<file path="config.mk">
export PLATFORM = ihp-sg13g2
export DESIGN_NAME = q2_panel_ctrl_flat
export DESIGN_NICKNAME = d
export VERILOG_FILES = /design/src/rtl/q2_panel_ctrl_pkg.sv /design/src/rtl/q2_panel_ctrl_if.sv /design/src/rtl/q2_panel_ctrl_debounce.sv /design/src/rtl/q2_panel_ctrl.sv /design/src/flat_wrapper.sv
export SDC_FILE = /design/constraint.sdc
export NUM_CORES = 1
export LEC_CHECK = 0
export ABC_AREA = 1
export BUFFER_PORTS_ARGS = -buffer_cell sg13g2_buf_2
export CORE_AREA = 18 18 186 123
export DETAILED_ROUTE_END_ITERATION = 7
export DIE_AREA = 0 0 204 141
export GPL_ROUTABILITY_DRIVEN = 0
export PLACE_DENSITY = 0.69
export SLEW_MARGIN = 40
export SYNTH_ARGS = -nofsm -noshare
export SYNTH_HDL_FRONTEND = slang
export SYNTH_HIERARCHICAL = 1
export SYNTH_SLANG_ARGS = --single-unit
export TNS_END_PERCENT = 30
</file>
<file path="constraint.sdc">
create_clock -name clk -period 2.3 [get_ports clk]
set_input_delay 0.46 -clock clk [delete_from_list [all_inputs] [get_ports clk]]
set_output_delay 0.46 -clock clk [all_outputs]
set_load 0.02 [all_outputs]
</file>
<file path="src/rtl/q2_panel_ctrl_pkg.sv">
// Shared definitions for the Q2 front-panel conditioner: button indices,
// repeat FSM states and the run-flag priority rule.
package q2_panel_ctrl_pkg;

  localparam int BTN_START = 0;
  localparam int BTN_STOP  = 1;
  localparam int BTN_DEP   = 2;
  localparam int BTN_INCP  = 3;

  typedef enum logic [1:0] {
    IDLE  = 2'd0,
    DELAY = 2'd1,
    RPT   = 2'd2
  } rpt_state_e;

  // Stop and halt outrank start, so a simultaneous start+stop leaves the CPU stopped.
  function automatic logic next_run(input logic run, input logic start,
                                    input logic stop, input logic halt);
    if (stop || halt) return 1'b0;
    if (start)        return 1'b1;
    return run;
  endfunction

endpackage

</file>
<file path="src/rtl/q2_panel_ctrl_if.sv">
// Panel-side signal bundle: raw active-low pins in, conditioned levels/strobes out.
interface q2_panel_ctrl_if #(
  parameter int DATA_W = 12,
  parameter int NBTN   = 4
);

  logic [DATA_W-1:0] nsw;
  logic [NBTN-1:0]   nbtn;
  logic              halt;
  logic [DATA_W-1:0] sw_val;
  logic [NBTN-1:0]   btn_level;
  logic [NBTN-1:0]   btn_press;
  logic              run;

  modport master (
    output nsw, nbtn, halt,
    input  sw_val, btn_level, btn_press, run
  );

  modport slave (
    input  nsw, nbtn, halt,
    output sw_val, btn_level, btn_press, run
  );

endinterface

</file>
<file path="src/rtl/q2_panel_ctrl_debounce.sv">
// One button channel: 2-flop synchroniser, debounce counter, press edge
// detect and an optional auto-repeat FSM.
module q2_panel_ctrl_debounce
  import q2_panel_ctrl_pkg::*;
#(
  parameter int DEBOUNCE_CYC = 1000,
  parameter int REPEAT_DLY   = 50000,
  parameter int REPEAT_RATE  = 10000,
  parameter bit REPEAT_EN    = 1'b0
) (
  input  logic clk,
  input  logic rst,
  input  logic nbtn_raw,
  output logic level,
  output logic press
);

  localparam int DB_W    = $clog2(DEBOUNCE_CYC + 1);
  localparam int RPT_MAX = (REPEAT_DLY > REPEAT_RATE) ? REPEAT_DLY : REPEAT_RATE;
  localparam int RC_W    = $clog2(RPT_MAX + 1);

  logic            sync1_q, sync1_d;
  logic            sync2_q, sync2_d;
  logic            level_q, level_d;
  logic            level_prev_q, level_prev_d;
  logic [DB_W-1:0] db_cnt_q, db_cnt_d;
  rpt_state_e      state_q, state_d;
  logic [RC_W-1:0] rpt_cnt_q, rpt_cnt_d;
  logic            press_q, press_d;
  logic            fire;
  logic [RC_W-1:0] rpt_cnt_inc;

  // The synchroniser stores the pressed sense so that reset (0) means released.
  always_comb begin
    sync1_d      = ~nbtn_raw;
    sync2_d      = sync1_q;
    level_prev_d = level_q;
    level_d      = level_q;
    db_cnt_d     = '0;
    if (sync2_q != level_q) begin
      if (db_cnt_q == DB_W'(DEBOUNCE_CYC - 1)) begin
        level_d = ~level_q;
      end else begin
        db_cnt_d = db_cnt_q + 1'b1;
      end
    end
  end

  assign rpt_cnt_inc = (rpt_cnt_q == RC_W'(RPT_MAX)) ? rpt_cnt_q : rpt_cnt_q + 1'b1;

  always_comb begin
    state_d   = state_q;
    rpt_cnt_d = rpt_cnt_q;
    fire      = 1'b0;
    case (state_q)
      IDLE: begin
        rpt_cnt_d = '0;
        if (REPEAT_EN && level_q) state_d = DELAY;
      end
      DELAY: begin
        if (!level_q) begin
          state_d   = IDLE;
          rpt_cnt_d = '0;
        end else if (rpt_cnt_q == RC_W'(REPEAT_DLY - 1)) begin
          fire      = 1'b1;
          state_d   = RPT;
          rpt_cnt_d = '0;
        end else begin
          rpt_cnt_d = rpt_cnt_inc;
        end
      end
      RPT: begin
        if (!level_q) begin
          state_d   = IDLE;
          rpt_cnt_d = '0;
        end else if (rpt_cnt_q == RC_W'(REPEAT_RATE - 1)) begin
          fire      = 1'b1;
          rpt_cnt_d = '0;
        end else begin
          rpt_cnt_d = rpt_cnt_inc;
        end
      end
      default: begin
        state_d   = IDLE;
        rpt_cnt_d = '0;
      end
    endcase
    // Gating with the next level keeps a strobe out of the cycle the button reads released.
    press_d = ((level_q & ~level_prev_q) | fire) & level_d;
  end

  always_ff @(posedge clk or posedge rst) begin
    if (rst) begin
      sync1_q      <= 1'b0;
      sync2_q      <= 1'b0;
      level_q      <= 1'b0;
      level_prev_q <= 1'b0;
      db_cnt_q     <= '0;
      state_q      <= IDLE;
      rpt_cnt_q    <= '0;
      press_q      <= 1'b0;
    end else begin
      sync1_q      <= sync1_d;
      sync2_q      <= sync2_d;
      level_q      <= level_d;
      level_prev_q <= level_prev_d;
      db_cnt_q     <= db_cnt_d;
      state_q      <= state_d;
      rpt_cnt_q    <= rpt_cnt_d;
      press_q      <= press_d;
    end
  end

  assign level = level_q;
  assign press = press_q;

endmodule

</file>
<file path="src/rtl/q2_panel_ctrl.sv">
// Q2 front-panel conditioner top: data-switch synchroniser, one debounce
// channel per button, and the CPU run flag.
module q2_panel_ctrl
  import q2_panel_ctrl_pkg::*;
#(
  parameter int              DATA_W       = 12,
  parameter int              NBTN         = 4,
  parameter int              DEBOUNCE_CYC = 1000,
  parameter int              REPEAT_DLY   = 50000,
  parameter int              REPEAT_RATE  = 10000,
  parameter logic [NBTN-1:0] REPEAT_MASK  = 4'b1000
) (
  input  logic           clk,
  input  logic           rst,
  q2_panel_ctrl_if.slave bus
);

  logic [DATA_W-1:0] sw_sync1_q, sw_sync1_d;
  logic [DATA_W-1:0] sw_sync2_q, sw_sync2_d;
  logic              run_q, run_d;
  logic [NBTN-1:0]   btn_level_w;
  logic [NBTN-1:0]   btn_press_w;

  for (genvar i = 0; i < NBTN; i++) begin : g_btn
    q2_panel_ctrl_debounce #(
      .DEBOUNCE_CYC (DEBOUNCE_CYC),
      .REPEAT_DLY   (REPEAT_DLY),
      .REPEAT_RATE  (REPEAT_RATE),
      .REPEAT_EN    (REPEAT_MASK[i])
    ) u_debounce (
      .clk      (clk),
      .rst      (rst),
      .nbtn_raw (bus.nbtn[i]),
      .level    (btn_level_w[i]),
      .press    (btn_press_w[i])
    );
  end

  // Data switches are only synchronised; their consumers sample them on deposit.
  always_comb begin
    sw_sync1_d = ~bus.nsw;
    sw_sync2_d = sw_sync1_q;
    run_d      = next_run(run_q, btn_press_w[BTN_START], btn_press_w[BTN_STOP], bus.halt);
  end

  always_ff @(posedge clk or posedge rst) begin
    if (rst) begin
      sw_sync1_q <= '0;
      sw_sync2_q <= '0;
      run_q      <= 1'b0;
    end else begin
      sw_sync1_q <= sw_sync1_d;
      sw_sync2_q <= sw_sync2_d;
      run_q      <= run_d;
    end
  end

  assign bus.sw_val    = sw_sync2_q;
  assign bus.btn_level = btn_level_w;
  assign bus.btn_press = btn_press_w;
  assign bus.run       = run_q;

endmodule

</file>
<file path="src/flat_wrapper.sv">
// flat-port wrapper written by rule: the top's interface ports become plain ports
module q2_panel_ctrl_flat import q2_panel_ctrl_pkg::*;
#(
  parameter int              DATA_W       = 12,
  parameter int              NBTN         = 4,
  parameter int              DEBOUNCE_CYC = 1000,
  parameter int              REPEAT_DLY   = 50000,
  parameter int              REPEAT_RATE  = 10000,
  parameter logic [NBTN-1:0] REPEAT_MASK  = 4'b1000
)
  (clk, rst, bus_nsw, bus_nbtn, bus_halt, bus_sw_val, bus_btn_level, bus_btn_press, bus_run);
  q2_panel_ctrl_if #(.DATA_W(DATA_W), .NBTN(NBTN)) bus_i ();
  input  logic clk;
  input  logic rst;
  input wire logic [$bits(bus_i.nsw)-1:0] bus_nsw;
  input wire logic [$bits(bus_i.nbtn)-1:0] bus_nbtn;
  input wire logic [$bits(bus_i.halt)-1:0] bus_halt;
  output wire logic [$bits(bus_i.sw_val)-1:0] bus_sw_val;
  output wire logic [$bits(bus_i.btn_level)-1:0] bus_btn_level;
  output wire logic [$bits(bus_i.btn_press)-1:0] bus_btn_press;
  output wire logic [$bits(bus_i.run)-1:0] bus_run;
  assign bus_i.nsw = bus_nsw;
  assign bus_i.nbtn = bus_nbtn;
  assign bus_i.halt = bus_halt;
  assign bus_sw_val = bus_i.sw_val;
  assign bus_btn_level = bus_i.btn_level;
  assign bus_btn_press = bus_i.btn_press;
  assign bus_run = bus_i.run;
  q2_panel_ctrl #(.DATA_W(DATA_W), .NBTN(NBTN), .DEBOUNCE_CYC(DEBOUNCE_CYC), .REPEAT_DLY(REPEAT_DLY), .REPEAT_RATE(REPEAT_RATE), .REPEAT_MASK(REPEAT_MASK)) u_core (.clk(clk), .rst(rst), .bus(bus_i));
endmodule
</file>
Word level (Yosys, flattened, before mapping). Index checks and enable logic that the tools add are counted.

Output and inout bits: 21. ROM bits: 0. Bits in latches: 0. Memories kept: 0. Bits of input ports: 19. Memory bits (writable): 0. Register bits: 157.

Add/sub/neg operators: 8. Bitwise operators: 28. Shift operators: 0. Equal/unequal tests: 37. Mux-type cells: 84. Reductions and logical operators: 10. Div/mod/pow operators: 0. Order comparisons: 0. Multipliers: 0.

Operators by type and width (count): two-way mux 16 bit (20); == test 16 bit (second input constant) (8); case mux 16 bit (2 select lines) (4); two-way mux 10 bit (8); adder 16 x 1 -> 16 bit (second input constant) (4); == test 16 x 14 -> 1 bit (second input constant) (4); adder 10 x 1 -> 10 bit (second input constant) (4); == test 10 bit (second input constant) (4); two-way mux 1 bit (31); two-way mux 2 bit (13); case mux 2 bit (3 select lines) (4); NOT 1 bit (15); inequality test 3 bit (second input constant) (4); NOT 12 bit (1); AND reduction 3 bit (4); inequality test 2 bit (second input constant) (5); AND 1 bit (8); == test 2 x 1 -> 1 bit (second input constant) (4); == test 2 bit (second input constant) (4); logical NOT 2 bit (4); case mux 1 bit (2 select lines) (4); inequality test 1 bit (4); OR 1 bit (4); nonzero test 2 bit (1); logical OR 1 bit (1).

Depth between registers and ports, before layout. Gate-level depths: netlist of run 1.

Depth after elaboration: 6. Gate-level depth with buffers: 11.

Hierarchy. Netlist of run 1, hierarchy kept.

Modules (own cells, without submodules): q2_panel_ctrl_debounce at u_core.g_btn[3].u_debounce (area each 2743.4 um2, cells an instance 173, times used 1); q2_panel_ctrl_debounce at u_core.g_btn[1].u_debounce ... (area each 1139.4 um2, cells an instance 62, times used 2); q2_panel_ctrl (area each 1349.9 um2, cells an instance 43, times used 1); q2_panel_ctrl_debounce at u_core.g_btn[0].u_debounce (area each 1135.8 um2, cells an instance 61, times used 1).

Worst setup path before layout of run 1. Ideal clock, no wire load.

Path type: flip-flop to flip-flop. Start point: register u_core.g_btn[3].u_debounce.rpt_cnt_q[0]. End point: register u_core.g_btn[3].u_debounce.rpt_cnt_q[15]. Clock period less this slack: 1260 ps. Path slack: 1040 ps. Arrival time: 1141 ps. Data required time: 2181 ps. Library setup time: 119 ps. Stages on the path, launching flop included: 10. Cell sequence: dfrbpq_1 nand2_2 nor3_2 nand4_1 nor3_2 nand3_1 nor3_2 nand2_2 nand2b_2 nor2b_2.

Cells in the longest elaborated chain, start to end: 5.

RTL lines: start, declared (line q2_panel_ctrl_debounce.sv:28) `logic [RC_W-1:0] rpt_cnt_q, rpt_cnt_d;`; start signal, assigned (line q2_panel_ctrl_debounce.sv:109) `rpt_cnt_q <= rpt_cnt_d;`; adder 16 x 1 -> 16 bit / == test 16 bit (equally long branches) (line q2_panel_ctrl_debounce.sv:49) `assign rpt_cnt_inc = (rpt_cnt_q == RC_W'(RPT_MAX)) ? rpt_cnt_q : rpt_cnt_q + 1'b1;`; two-way mux 16 bit (line q2_panel_ctrl_debounce.sv:49); two-way mux 16 bit, on equally long branches (line q2_panel_ctrl_debounce.sv:76, q2_panel_ctrl_debounce.sv:64); two-way mux 16 bit, on equally long branches (line q2_panel_ctrl_debounce.sv:73, q2_panel_ctrl_debounce.sv:61); case mux 16 bit (2 select lines) (*) (line q2_panel_ctrl_debounce.sv:55) `case (state_q)`; via u_core.g_btn[3].u_debounce.rpt_cnt_d[15] (line q2_panel_ctrl_debounce.sv:28).

Mark *: on every way through the listed nets, which the timed path passes. The rest lies on a longest branch. A chain may end at the register's enable or synchronous reset.

Worst setup path in the final report of run 1. Same ends and word-level chain as after synthesis.

==> flow_summary.json, run 1 <==
{
  "cap_violations": 0,
  "hpwlAfterDp_um": 7951,
  "placed_area_mm2": 0.007942,
  "yosysUniqueCellTypes": 22,
  "regArea_mm2": 0.005046,
  "clk_latency_ps": 300,
  "clockBufferDepth": 2,
  "power_density_mw_per_mm2": 468.8,
  "finalSetupViolCount": 0,
  "criticalPathCategory": "reg -> reg",
  "power_frac_seq": 0.600,
  "critPathMaxStageDelay_ps": 210,
  "comb_power_share": 0.019,
  "wl_um": 10490,
  "cts-root-buf": "buf_8",
  "taps": 0,
  "cp-end-kind": "flop",
  "tightest_slew_ps": 233.6,
  "cts_tree": "done",
  "antenna_found_initial": 0,
  "dp_cells": 451,
  "ctsHoldBuffers": 0,
  "layout_setup_ws_ps": 794.8,
  "fp.dieW_um": 204,
  "pre_cts_ws_ps": 846.8,
  "vias_per_cell": 5.767,
  "fin_nets": 489,
  "dr_wl_metal3_um": 4994,
  "setup_tns_ps": 0,
  "finalHoldViolations": 0,
  "syn_area_mm2": 0.007508,
  "worstPathCellList": "nand2_2 -> nor3_2 -> nand4_1 -> nor3_2 -> nand3_1 -> nor3_2 -> nand2_2 -> nand2b_2 -> nor2b_2",
  "route.metal4.wl_um": 88,
  "violations": "max-fanout violations",
  "p_int_mw": 3.526,
  "cts_setup_buffers": 0,
  "grt_pass1_wl_um": 17760,
  "avgSynthCellArea_um2": 18.72,
  "post-route-period-util": 0.6544,
  "mostFrequentLayoutCells": "103 x dfrbpq_1, 79 x inv_1, 51 x nor2_1",
  "core_area_mm2": 0.01710,
  "drt-metal2-wl_um": 5405,
  "crit_top_cell": "nor3_2",
  "cp.required_ps": 2480,
  "wl_per_cell_um": 21.99,
  "outcome": "finished with violations",
  "drive_gt1_frac": 0.1866,
  "design_area_mm2": 0.008740,
  "num_vias": 2751,
  "drv_slew": 0,
  "cts_resized": 0,
  "p_sw_mw": 0.5708,
  "synthCells": 401,
  "cp_slowest_cell": "nand4_1",
  "ys_seq_area_frac": 0.6721,
  "h-tree-depth": 4,
  "synth-seq-cells": 103,
  "antenna_cells": 0,
  "port_buffers": 39,
  "yosysWarnings": 8,
  "grt_pass1_vias": 2977,
  "fmax_mhz": 664.4,
  "num_rows": 27,
  "numCtsBuffers": 17,
  "die_area_mm2": 0.02876,
  "worstPathMaxFanout": 4,
  "num_io_pins": 40,
  "cts.clk_slew.worst_paths_ps": 30,
  "hp-class": "reg -> reg",
  "ant_nets": 0,
  "period_minus_slack_ps": 1505,
  "grt_max_degree": 17,
  "final_common_cell": "dfrbpq_1",
  "switching_share": 0.1393,
  "vdd_drop_max_mv": 14.37,
  "start_util": 0.4391,
  "area_growth_pct": 16.41,
  "instances_no_fill": 477,
  "drc": 0,
  "nFillCells": 929,
  "drv_fanout": 1,
  "multiInputGateArea_mm2": 0.002059,
  "start_kind": "flop",
  "hold_slack_ps": 188.7,
  "drt_iter0_drc": 108,
  "skew_ps": 6.106,
  "cts.sinks": 103,
  "floorplan.die.height_um": 141,
  "worst_ep_arrival_time_ps": 1680,
  "grt_overflow": 0,
  "track_usage": 0.05312,
  "grt_setup_unrepaired": "false",
  "leakagePower_nw": 577.6,
  "syn_nets": 420,
  "clkPwrFrac": 0.381,
  "slew_headroom": 0.9068,
  "dr.pass1.iters": 4
}
## cells in the mapped netlist (all sizes together)
library cell    n  area share
a21oi          14       0.017
and2            5      0.0060
and3            1      0.0017
dfrbpq        103        0.67
inv            72       0.054
nand2          43       0.046
nand2b         13       0.019
nand3           9       0.011
nand4           3      0.0043
nor2           56       0.057
nor2b          12       0.018
nor3           53       0.070
nor4            6      0.0087
o21ai           6      0.0072
xnor2           1      0.0019
xor2            4      0.0077
## metrics by stage
step           total power, mW    util
2_1_floorplan            2.520       -
3_3_place_gp             2.555  0.4645
3_5_place_dp             2.558  0.4645
4_1_cts                  4.129  0.5112
5_1_grt                  4.209  0.5112
6_report                 4.097  0.5112
## metal layers
metal / GRT usage / up-vias / share of wire
Metal5: 0 / - / 0
Metal4: 0 / 0 / 0.0084
Metal3: 0.09162 / 19 / 0.48
Metal2: 0.1248 / 1236 / 0.52
Metal1: - / 1496 / -
## cells by family (layout without fill, tap and decap cells)
| kind of cell | after synthesis | in the layout | synth area share |
|---|---|---|---|
| AO/OA/AOI/OAI | 20 | 20 | 0.02417 |
| XOR/XNOR | 5 | 5 | 0.009667 |
| buffers and inverters | 72 | 148 | 0.05365 |
| flip-flops | 103 | 103 | 0.6721 |
| AND/OR/NAND/NOR | 201 | 201 | 0.2405 |
## registers in the layout, summed over array words and instances, names as in the netlist
| name | flops |
|---|---|
| u_core/g_btn.u_debounce/sync2_q | 4 |
| u_core/sw_sync1_q | 12 |
| u_core/g_btn.u_debounce/level_prev_q | 4 |
| u_core/g_btn.u_debounce/rpt_cnt_q | 16 |
| u_core/g_btn.u_debounce/level | 4 |
| u_core/bus.sw_val | 12 |
| u_core/g_btn.u_debounce/press | 4 |
| u_core/g_btn.u_debounce/sync1_q | 4 |
| u_core/g_btn.u_debounce/state_q | 2 |
| u_core/g_btn.u_debounce/db_cnt_q | 40 |
| u_core/bus.run | 1 |
## power by group through the flow
stage               logic [mW]  clock network (mW)  registers, mW
finish                  0.0784                1.56           2.46
CTS                     0.0808                1.59           2.46
floorplan               0.0385                   0           2.48
global route            0.0887                1.66           2.46
detailed placement      0.0800                   0           2.48
global placement        0.0782                   0           2.48
## critical path: cells and delay by family, from the launching register on
family,cells,cell delay (ps)
flip-flops,1,200
AND/OR/NAND/NOR,9,1200
## final cells by class
class	count	area share
Sequential cell	103	0.5773
Clock inverter	9	0.005605
Timing Repair Buffer	50	0.04962
Inverter	72	0.04609
Clock buffer	17	0.08574
Multi-Input combinational cell	226	0.2356
## path summary, 6_finish.rpt
check / from / endpoint / slack, ps / cells past startpoint
max: u_core/g_btn[3].u_debounce/rpt_cnt_q[0] / u_core/g_btn[3].u_debounce/rpt_cnt_q[15] / 790 / 9
max in group asynchronous: rst / u_core/g_btn[3].u_debounce/rpt_cnt_q[0] / 1200 / 4
max reg2reg: u_core/g_btn[3].u_debounce/rpt_cnt_q[0] / u_core/g_btn[3].u_debounce/rpt_cnt_q[15] / 790 / 9
min: u_core/sw_sync1_q[4] / u_core/bus.sw_val[4] / 190 / 0
min reg2reg: u_core/sw_sync1_q[4] / u_core/bus.sw_val[4] / 190 / 0
min in group asynchronous: rst / u_core/sw_sync1_q[1] / 470 / 2
No activity file was read; power rests on OpenSTA's default activity.
==> run 2, diff against run 1 <==
--- a/config.mk
+++ b/config.mk
@@ -5,13 +5,13 @@
 export SDC_FILE = /design/constraint.sdc
 export NUM_CORES = 1
 export LEC_CHECK = 0
-export ABC_AREA = 1
+export ABC_AREA = 0
 export BUFFER_PORTS_ARGS = -buffer_cell sg13g2_buf_2
-export CORE_AREA = 18 18 186 123
+export CORE_AREA = 18 18 192 126
 export DETAILED_ROUTE_END_ITERATION = 7
-export DIE_AREA = 0 0 204 141
+export DIE_AREA = 0 0 210 144
 export GPL_ROUTABILITY_DRIVEN = 0
-export PLACE_DENSITY = 0.69
+export PLACE_DENSITY = 0.71
 export SLEW_MARGIN = 40
 export SYNTH_ARGS = -nofsm -noshare
 export SYNTH_HDL_FRONTEND = slang
==> constraint.sdc (replaced) <==
create_clock -name clk -period 1.2 [get_ports clk]
set_input_delay 0.24 -clock clk [delete_from_list [all_inputs] [get_ports clk]]
set_output_delay 0.24 -clock clk [all_outputs]
set_load 0.02 [all_outputs]
==> run 2 against run 1 <==
The run still ends with max-fanout violations unresolved. Routed wire length grew 11%. Final area grew 8.2%. Maximum frequency rose by 33%. Clock power up 91%. Non-clock buffer count grew 27. Die area increased by 5.1%. Critical path type unchanged. Largest cell class unchanged. Highest routed layer unchanged.
==> flow_summary.json, run 2 <==
{
  "cts.clk_slew.worst_paths_ps": 30,
  "instances_no_fill": 512,
  "endpoint": "u_core/g_btn[3].u_debounce/rpt_cnt_q[15]",
  "track_usage": 0.05423,
  "synthCells": 416,
  "vias_per_cell": 6.047,
  "syn_nets": 435,
  "grt_setup_unrepaired": "true",
  "dr_wl_metal3_um": 5214,
  "largest_reg_flops": 40,
  "post-route-period-util": 0.9423,
  "setup_tns_ps": 0,
  "antenna_found_initial": 0,
  "die_area_mm2": 0.03024,
  "yosysUniqueCellTypes": 33,
  "ff2ff_path_depth": 6,
  "tightest_slew_ps": 335.6,
  "crit_family": "simple AND/OR/NAND/NOR gates",
  "dp_cells": 484,
  "finalHoldViolations": 0,
  "grt_pass1_wl_um": 19600,
  "outcome": "finished with violations",
  "taps": 0,
  "criticalPathCategory": "reg -> reg",
  "h-tree-depth": 4,
  "drv_fanout": 1,
  "worst_ep_arrival_time_ps": 1300,
  "crit_start": "u_core/g_btn[3].u_debounce/rpt_cnt_q[3]",
  "avgSynthCellArea_um2": 19.29,
  "num_rows": 28,
  "worstPathMaxFanout": 3,
  "drive_gt1_frac": 0.1582,
  "synth_common_cells": "103 x dfrbpq_1, 56 x nor2_1, 36 x inv_1",
  "yosys.area.top_type_share": 0.6289,
  "regMostFlops": "u_core/g_btn.u_debounce/db_cnt_q",
  "cts-root-buf": "buf_8",
  "final_common_cell": "dfrbpq_1",
  "antenna_cells": 0,
  "ys_seq_area_frac": 0.6289,
  "min_from": "bus_nsw[6]",
  "cp-end-kind": "flop",
  "crit_cells": 6,
  "synthTopCellsByArea": "dfrbpq_1 63%, nor2_1 5.1%, xnor2_1 3.4%, xor2_1 3.3%, nor3_1 2.5%",
  "violations": "max-fanout violations",
  "rrSetupSlack_ps": 70,
  "vdd_drop_max_mv": 9.691,
  "dr.pass1.iters": 4,
  "num_vias": 3096,
  "port_buffers": 39,
  "ant_nets": 0,
  "drt_iter0_drc": 210,
  "fmax_mhz": 884.3,
  "fp.dieW_um": 210,
  "power_mw": 7.875,
  "start_kind": "flop",
  "num_io_pins": 40,
  "yosysWarnings": 8,
  "wl_per_cell_um": 22.71,
  "worstPathCellList": "nand4_1 -> nor4_2 -> buf_2 -> nand4_1 -> xor2_1 -> nor2_1",
  "clk_latency_ps": 300,
  "clockBufferDepth": 2,
  "cp_slowest_cell": "dfrbpq_2",
  "crit_top_cell": "nand4_1",
  "drv_slew": 0,
  "hp-class": "in -> reg",
  "finalSetupViolCount": 0,
  "cts_tree": "done",
  "floorplan.die.height_um": 144,
  "hpwlAfterDp_um": 8769,
  "largestRegisters": "u_core/g_btn.u_debounce/db_cnt_q (40), u_core/g_btn.u_debounce/rpt_cnt_q (16)",
  "numCtsBuffers": 17,
  "cap_violations": 0,
  "cts.sinks": 103,
  "route.metal4.wl_um": 244,
  "leakagePower_nw": 620.5,
  "nFillCells": 986,
  "highest_layer": "Metal4",
  "drt-metal2-wl_um": 6170,
  "skew_ps": 5.266,
  "grt_pass1_vias": 3297,
  "cp_num_buf_inv": 1,
  "start_util": 0.4363,
  "synth-seq-cells": 103,
  "hold_slack_ps": 49.19,
  "power_density_mw_per_mm2": 832.4,
  "r2r_start": "u_core/g_btn[3].u_debounce/rpt_cnt_q[3]",
  "syn_area_mm2": 0.008023,
  "mostFrequentLayoutCells": "102 x dfrbpq_1, 56 x nor2_1, 47 x buf_2",
  "period_minus_slack_ps": 1131,
  "grt_overflow": 0,
  "r2r-end": "u_core/g_btn[3].u_debounce/rpt_cnt_q[15]",
  "area_growth_pct": 17.91,
  "cp.required_ps": 1370,
  "whs_path_depth": 2,
  "synth_top_cell_by_area": "dfrbpq_1",
  "core_area_mm2": 0.01839,
  "wl_um": 11630,
  "ys.flop_type": "dfrbpq_1",
  "drc": 0,
  "fin_nets": 524,
  "critPathMaxStageDelay_ps": 200,
  "slew_headroom": 0.8661,
  "regArea_mm2": 0.005048,
  "fin_util": 0.5144,
  "multiInputGateArea_mm2": 0.002725,
  "synth_most_common_cell": "dfrbpq_1",
  "grt_max_degree": 17
}
-- run 2: cell count changes after synthesis, sizes merged, moves of 9 or more --
cell / previous run / this run
xnor2: 1 / 19
nand2: 43 / 23
nand4: 3 / 12
inv: 72 / 36
nor3: 53 / 23
xor2: 4 / 18
-- run 2: worst min-delay path by stage --
stage / endpoint / slack [ps]
final: u_core/sw_sync1_q[6] / 50
after global placement: u_core/g_btn[1].u_debounce/sync2_q / 180
after CTS: u_core/sw_sync1_q[11] / 20
after detailed placement: u_core/bus.sw_val[4] / 180
after global routing: u_core/g_btn[1].u_debounce/sync1_q / 30
after floorplan: u_core/bus.sw_val[0] / 180
-- run 2: logic make-up (layout without fill, tap and decap cells) --
group,after synthesis,count (layout),share of synthesized area
muxes,5,5,0.01131
buffers and inverters,43,139,0.03347
DFF,103,103,0.6289
AOI/OAI and AO/OA,39,39,0.04725
and+or+nand+nor,189,189,0.2121
xor gates and xnor gates,37,37,0.06694
-- run 2: area by class of cell --
| type | count | area share |
|---|---|---|
| flip-flops and latches | 103 | 0.5336 |
| clock inverters | 9 | 0.005178 |
| repair buffers | 77 | 0.07326 |
| clock buffers | 17 | 0.07921 |
| inverters | 36 | 0.02071 |
| multi-input cells | 270 | 0.2881 |
-- run 2: what timing repair did --
action,CTS,global route
pin swaps,1,4
hold buffers,0,0
gates cloned,0,0
setup endpoints to repair,3,12
gates resized for setup,0,6
setup buffers,1,1
-- run 2: routing by layer --
metal	track usage	vias to the layer above
Metal1	-	1661
Metal3	0.08776	45
Metal4	0.001894	0
Metal5	0	-
Metal2	0.1324	1390
-- run 2: power by group --
group | total (mW) | switching [mW] | internal, mW
sequential | 4.73 | 0.0328 | 4.70
combinational | 0.159 | 0.0948 | 0.0641
clock | 2.98 | 0.968 | 2.02
-- run 2: through the flow --
step | instance area [um^2] | worst slack (ps)
after global routing | 9460 | -22.01
after floorplan | 8023 | 0.7100
after CTS | 9429 | 26.53
after global placement | 8624 | 29.43
final | 9460 | 69.18
after detailed placement | 8624 | -34.85
==> run 3, diff against run 2 <==
--- a/config.mk
+++ b/config.mk
@@ -11,7 +11,9 @@
 export DETAILED_ROUTE_END_ITERATION = 7
 export DIE_AREA = 0 0 210 144
 export GPL_ROUTABILITY_DRIVEN = 0
+export MAX_ROUTING_LAYER = Metal4
 export PLACE_DENSITY = 0.71
+export RECOVER_POWER = 50
 export SLEW_MARGIN = 40
 export SYNTH_ARGS = -nofsm -noshare
 export SYNTH_HDL_FRONTEND = slang
==> run 3 against run 2 <==
Global-route usage increased by 2.1 points. Combinational power down 7%. Clock power about the same. The flow still finishes with violations (max-fanout violations). Routed wire length hardly changed. Critical path type unchanged. Clock skew hardly changed.
==> flow_summary.json, run 3 (synthesis results as in run 2) <==
{
  "crit_start": "u_core/g_btn[3].u_debounce/rpt_cnt_q[3]",
  "antenna_cells": 0,
  "pre_cts_ws_ps": -34.85,
  "taps": 0,
  "hp-class": "in -> reg",
  "grt_setup_unrepaired": "true",
  "grt_max_degree": 17,
  "finalSetupViolCount": 0,
  "post-route-period-util": 0.9570,
  "die_area_mm2": 0.03024,
  "design_area_mm2": 0.009400,
  "drv_slew": 0,
  "floorplan.die.height_um": 144,
  "ant_nets": 0,
  "fin_nets": 524,
  "cp_slowest_cell": "dfrbpq_2",
  "switching_share": 0.1390,
  "vias_per_cell": 6.059,
  "largestRegisters": "u_core/g_btn.u_debounce/db_cnt_q (40), u_core/g_btn.u_debounce/rpt_cnt_q (16)",
  "worstPathCellList": "nand4_1 -> nor4_2 -> buf_2 -> nand4_1 -> xor2_1 -> nor2_1",
  "grt_overflow": 0,
  "fp.dieW_um": 210,
  "num_vias": 3102,
  "mostFrequentLayoutCells": "102 x dfrbpq_1, 57 x nor2_1, 45 x inv_1",
  "worstPathMaxFanout": 3,
  "port_buffers": 39,
  "cts_tree": "done",
  "critPathMaxStageDelay_ps": 200,
  "drt_iter0_drc": 176,
  "cts-root-buf": "buf_8",
  "power_mw": 7.862,
  "num_io_pins": 40,
  "grt_pass1_wl_um": 19630,
  "ff2ff_path_depth": 6,
  "dr.pass1.iters": 4,
  "cap_violations": 0,
  "instances_no_fill": 512,
  "p_sw_mw": 1.093,
  "outcome": "finished with violations",
  "crit_top_cell": "nand4_1",
  "leakagePower_nw": 621.1,
  "antenna_found_initial": 0,
  "drc": 0,
  "track_usage": 0.07526,
  "p_int_mw": 6.769,
  "h-tree-depth": 4,
  "largest_reg_flops": 40,
  "fmax_mhz": 870.8,
  "cts.sinks": 103,
  "violations": "max-fanout violations",
  "skew_ps": 5.281,
  "finalHoldViolations": 0,
  "cts.clk_slew.worst_paths_ps": 30,
  "ctsHoldBuffers": 0,
  "final_common_cell": "dfrbpq_1",
  "start_util": 0.4363,
  "numCtsBuffers": 17,
  "area_growth_pct": 17.16,
  "dp_cells": 484,
  "tightest_slew_ps": 323.8,
  "endpoint": "u_core/g_btn[3].u_debounce/rpt_cnt_q[15]",
  "wl_per_cell_um": 22.69,
  "core_area_mm2": 0.01839,
  "criticalPathCategory": "reg -> reg",
  "clockBufferDepth": 2,
  "clkPwrFrac": 0.379,
  "num_rows": 28,
  "grt_pass1_vias": 3309,
  "cp-end-kind": "flop",
  "vdd_drop_max_mv": 9.684,
  "worst_ep_arrival_time_ps": 1320,
  "r2r-end": "u_core/g_btn[3].u_debounce/rpt_cnt_q[15]",
  "rrSetupSlack_ps": 50,
  "comb_power_share": 0.019,
  "power_density_mw_per_mm2": 836.4,
  "cp.required_ps": 1370,
  "period_minus_slack_ps": 1148,
  "clk_latency_ps": 290,
  "power_frac_seq": 0.602,
  "wl_um": 11620,
  "start_kind": "flop",
  "layout_setup_ws_ps": 51.60,
  "slew_headroom": 0.8709,
  "drive_gt1_frac": 0.1426,
  "r2r_start": "u_core/g_btn[3].u_debounce/rpt_cnt_q[3]",
  "hpwlAfterDp_um": 8769,
  "drv_fanout": 1,
  "placed_area_mm2": 0.008624,
  "regMostFlops": "u_core/g_btn.u_debounce/db_cnt_q"
}
[run 3: changes by cell type in the layout (fill, tap and decap cells not counted)]
cell	before	now
buf_8	4	1
buf_2	47	43
nor2_1	56	57
nor2_2	5	4
buf_1	27	34
[run 3: worst max-delay path, delay by kind of cell (launching register included)]
family                 cells  cell delay (ps)
XOR/XNOR                   1              130
buffers and inverters      1              140
flip-flops                 1              200
AND/OR/NAND/NOR            4              550
[run 3: stage by stage]
| step | hold slack, ps | utilization | setup TNS [ps] |
|---|---|---|---|
| 3_5_place_dp | 184.2 | 0.4689 | -41.15 |
| 6_report | 49.37 | 0.5111 | 0 |
| 4_1_cts | 24.36 | 0.5127 | 0 |
| 3_3_place_gp | 184.6 | 0.4689 | 0 |
| 5_1_grt | 23.78 | 0.5111 | -36.58 |
| 2_1_floorplan | 183.6 | - | 0 |
[run 3: worst min-delay path by stage]
stage	startpoint	end	slack (ps)	depth (start not counted)
floorplan	u_core/sw_sync1_q[0]	u_core/bus.sw_val[0]	180	0
global placement	u_core/g_btn[1].u_debounce/sync1_q	u_core/g_btn[1].u_debounce/sync2_q	180	0
detailed placement	u_core/sw_sync1_q[4]	u_core/bus.sw_val[4]	180	0
CTS	bus_nsw[11]	u_core/sw_sync1_q[11]	20	2
global route	bus_nbtn[1]	u_core/g_btn[1].u_debounce/sync1_q	20	2
finish	bus_nsw[5]	u_core/sw_sync1_q[5]	50	2
[run 3: area by class of cell]
type | count | area [um^2]
fill | 994 | 8990
sequential | 103 | 5048
multi-input combinational | 270 | 2722
clock buffer | 17 | 749.3
timing repair buffer | 77 | 636.9
inverter | 36 | 196.0
clock inverter | 9 | 48.99
[run 3: what timing repair did]
| item | 4_1_cts | 5_1_grt |
|---|---|---|
| pin swaps | 1 | 4 |
| setup endpoints to repair | 3 | 12 |
| setup buffers | 1 | 1 |
| resized for setup | 0 | 6 |
[run 3: power groups by stage]
stage / registers, mW / clock network [mW] / logic (mW)
after detailed placement: 4.77 / 0 / 0.163
final: 4.73 / 2.98 / 0.148
after CTS: 4.73 / 3.05 / 0.164
after floorplan: 4.77 / 0 / 0.0713
after global placement: 4.77 / 0 / 0.159
after global routing: 4.74 / 3.17 / 0.169
[run 3: metal layers]
layer / track usage / vias to the layer above / routed length [um]
Metal1: - / 1660 / -
Metal2: 0.1324 / 1374 / 6128
Metal3: 0.08776 / 68 / 5178
Metal4: 0.001894 / 0 / 312
Metal5: - / - / 0
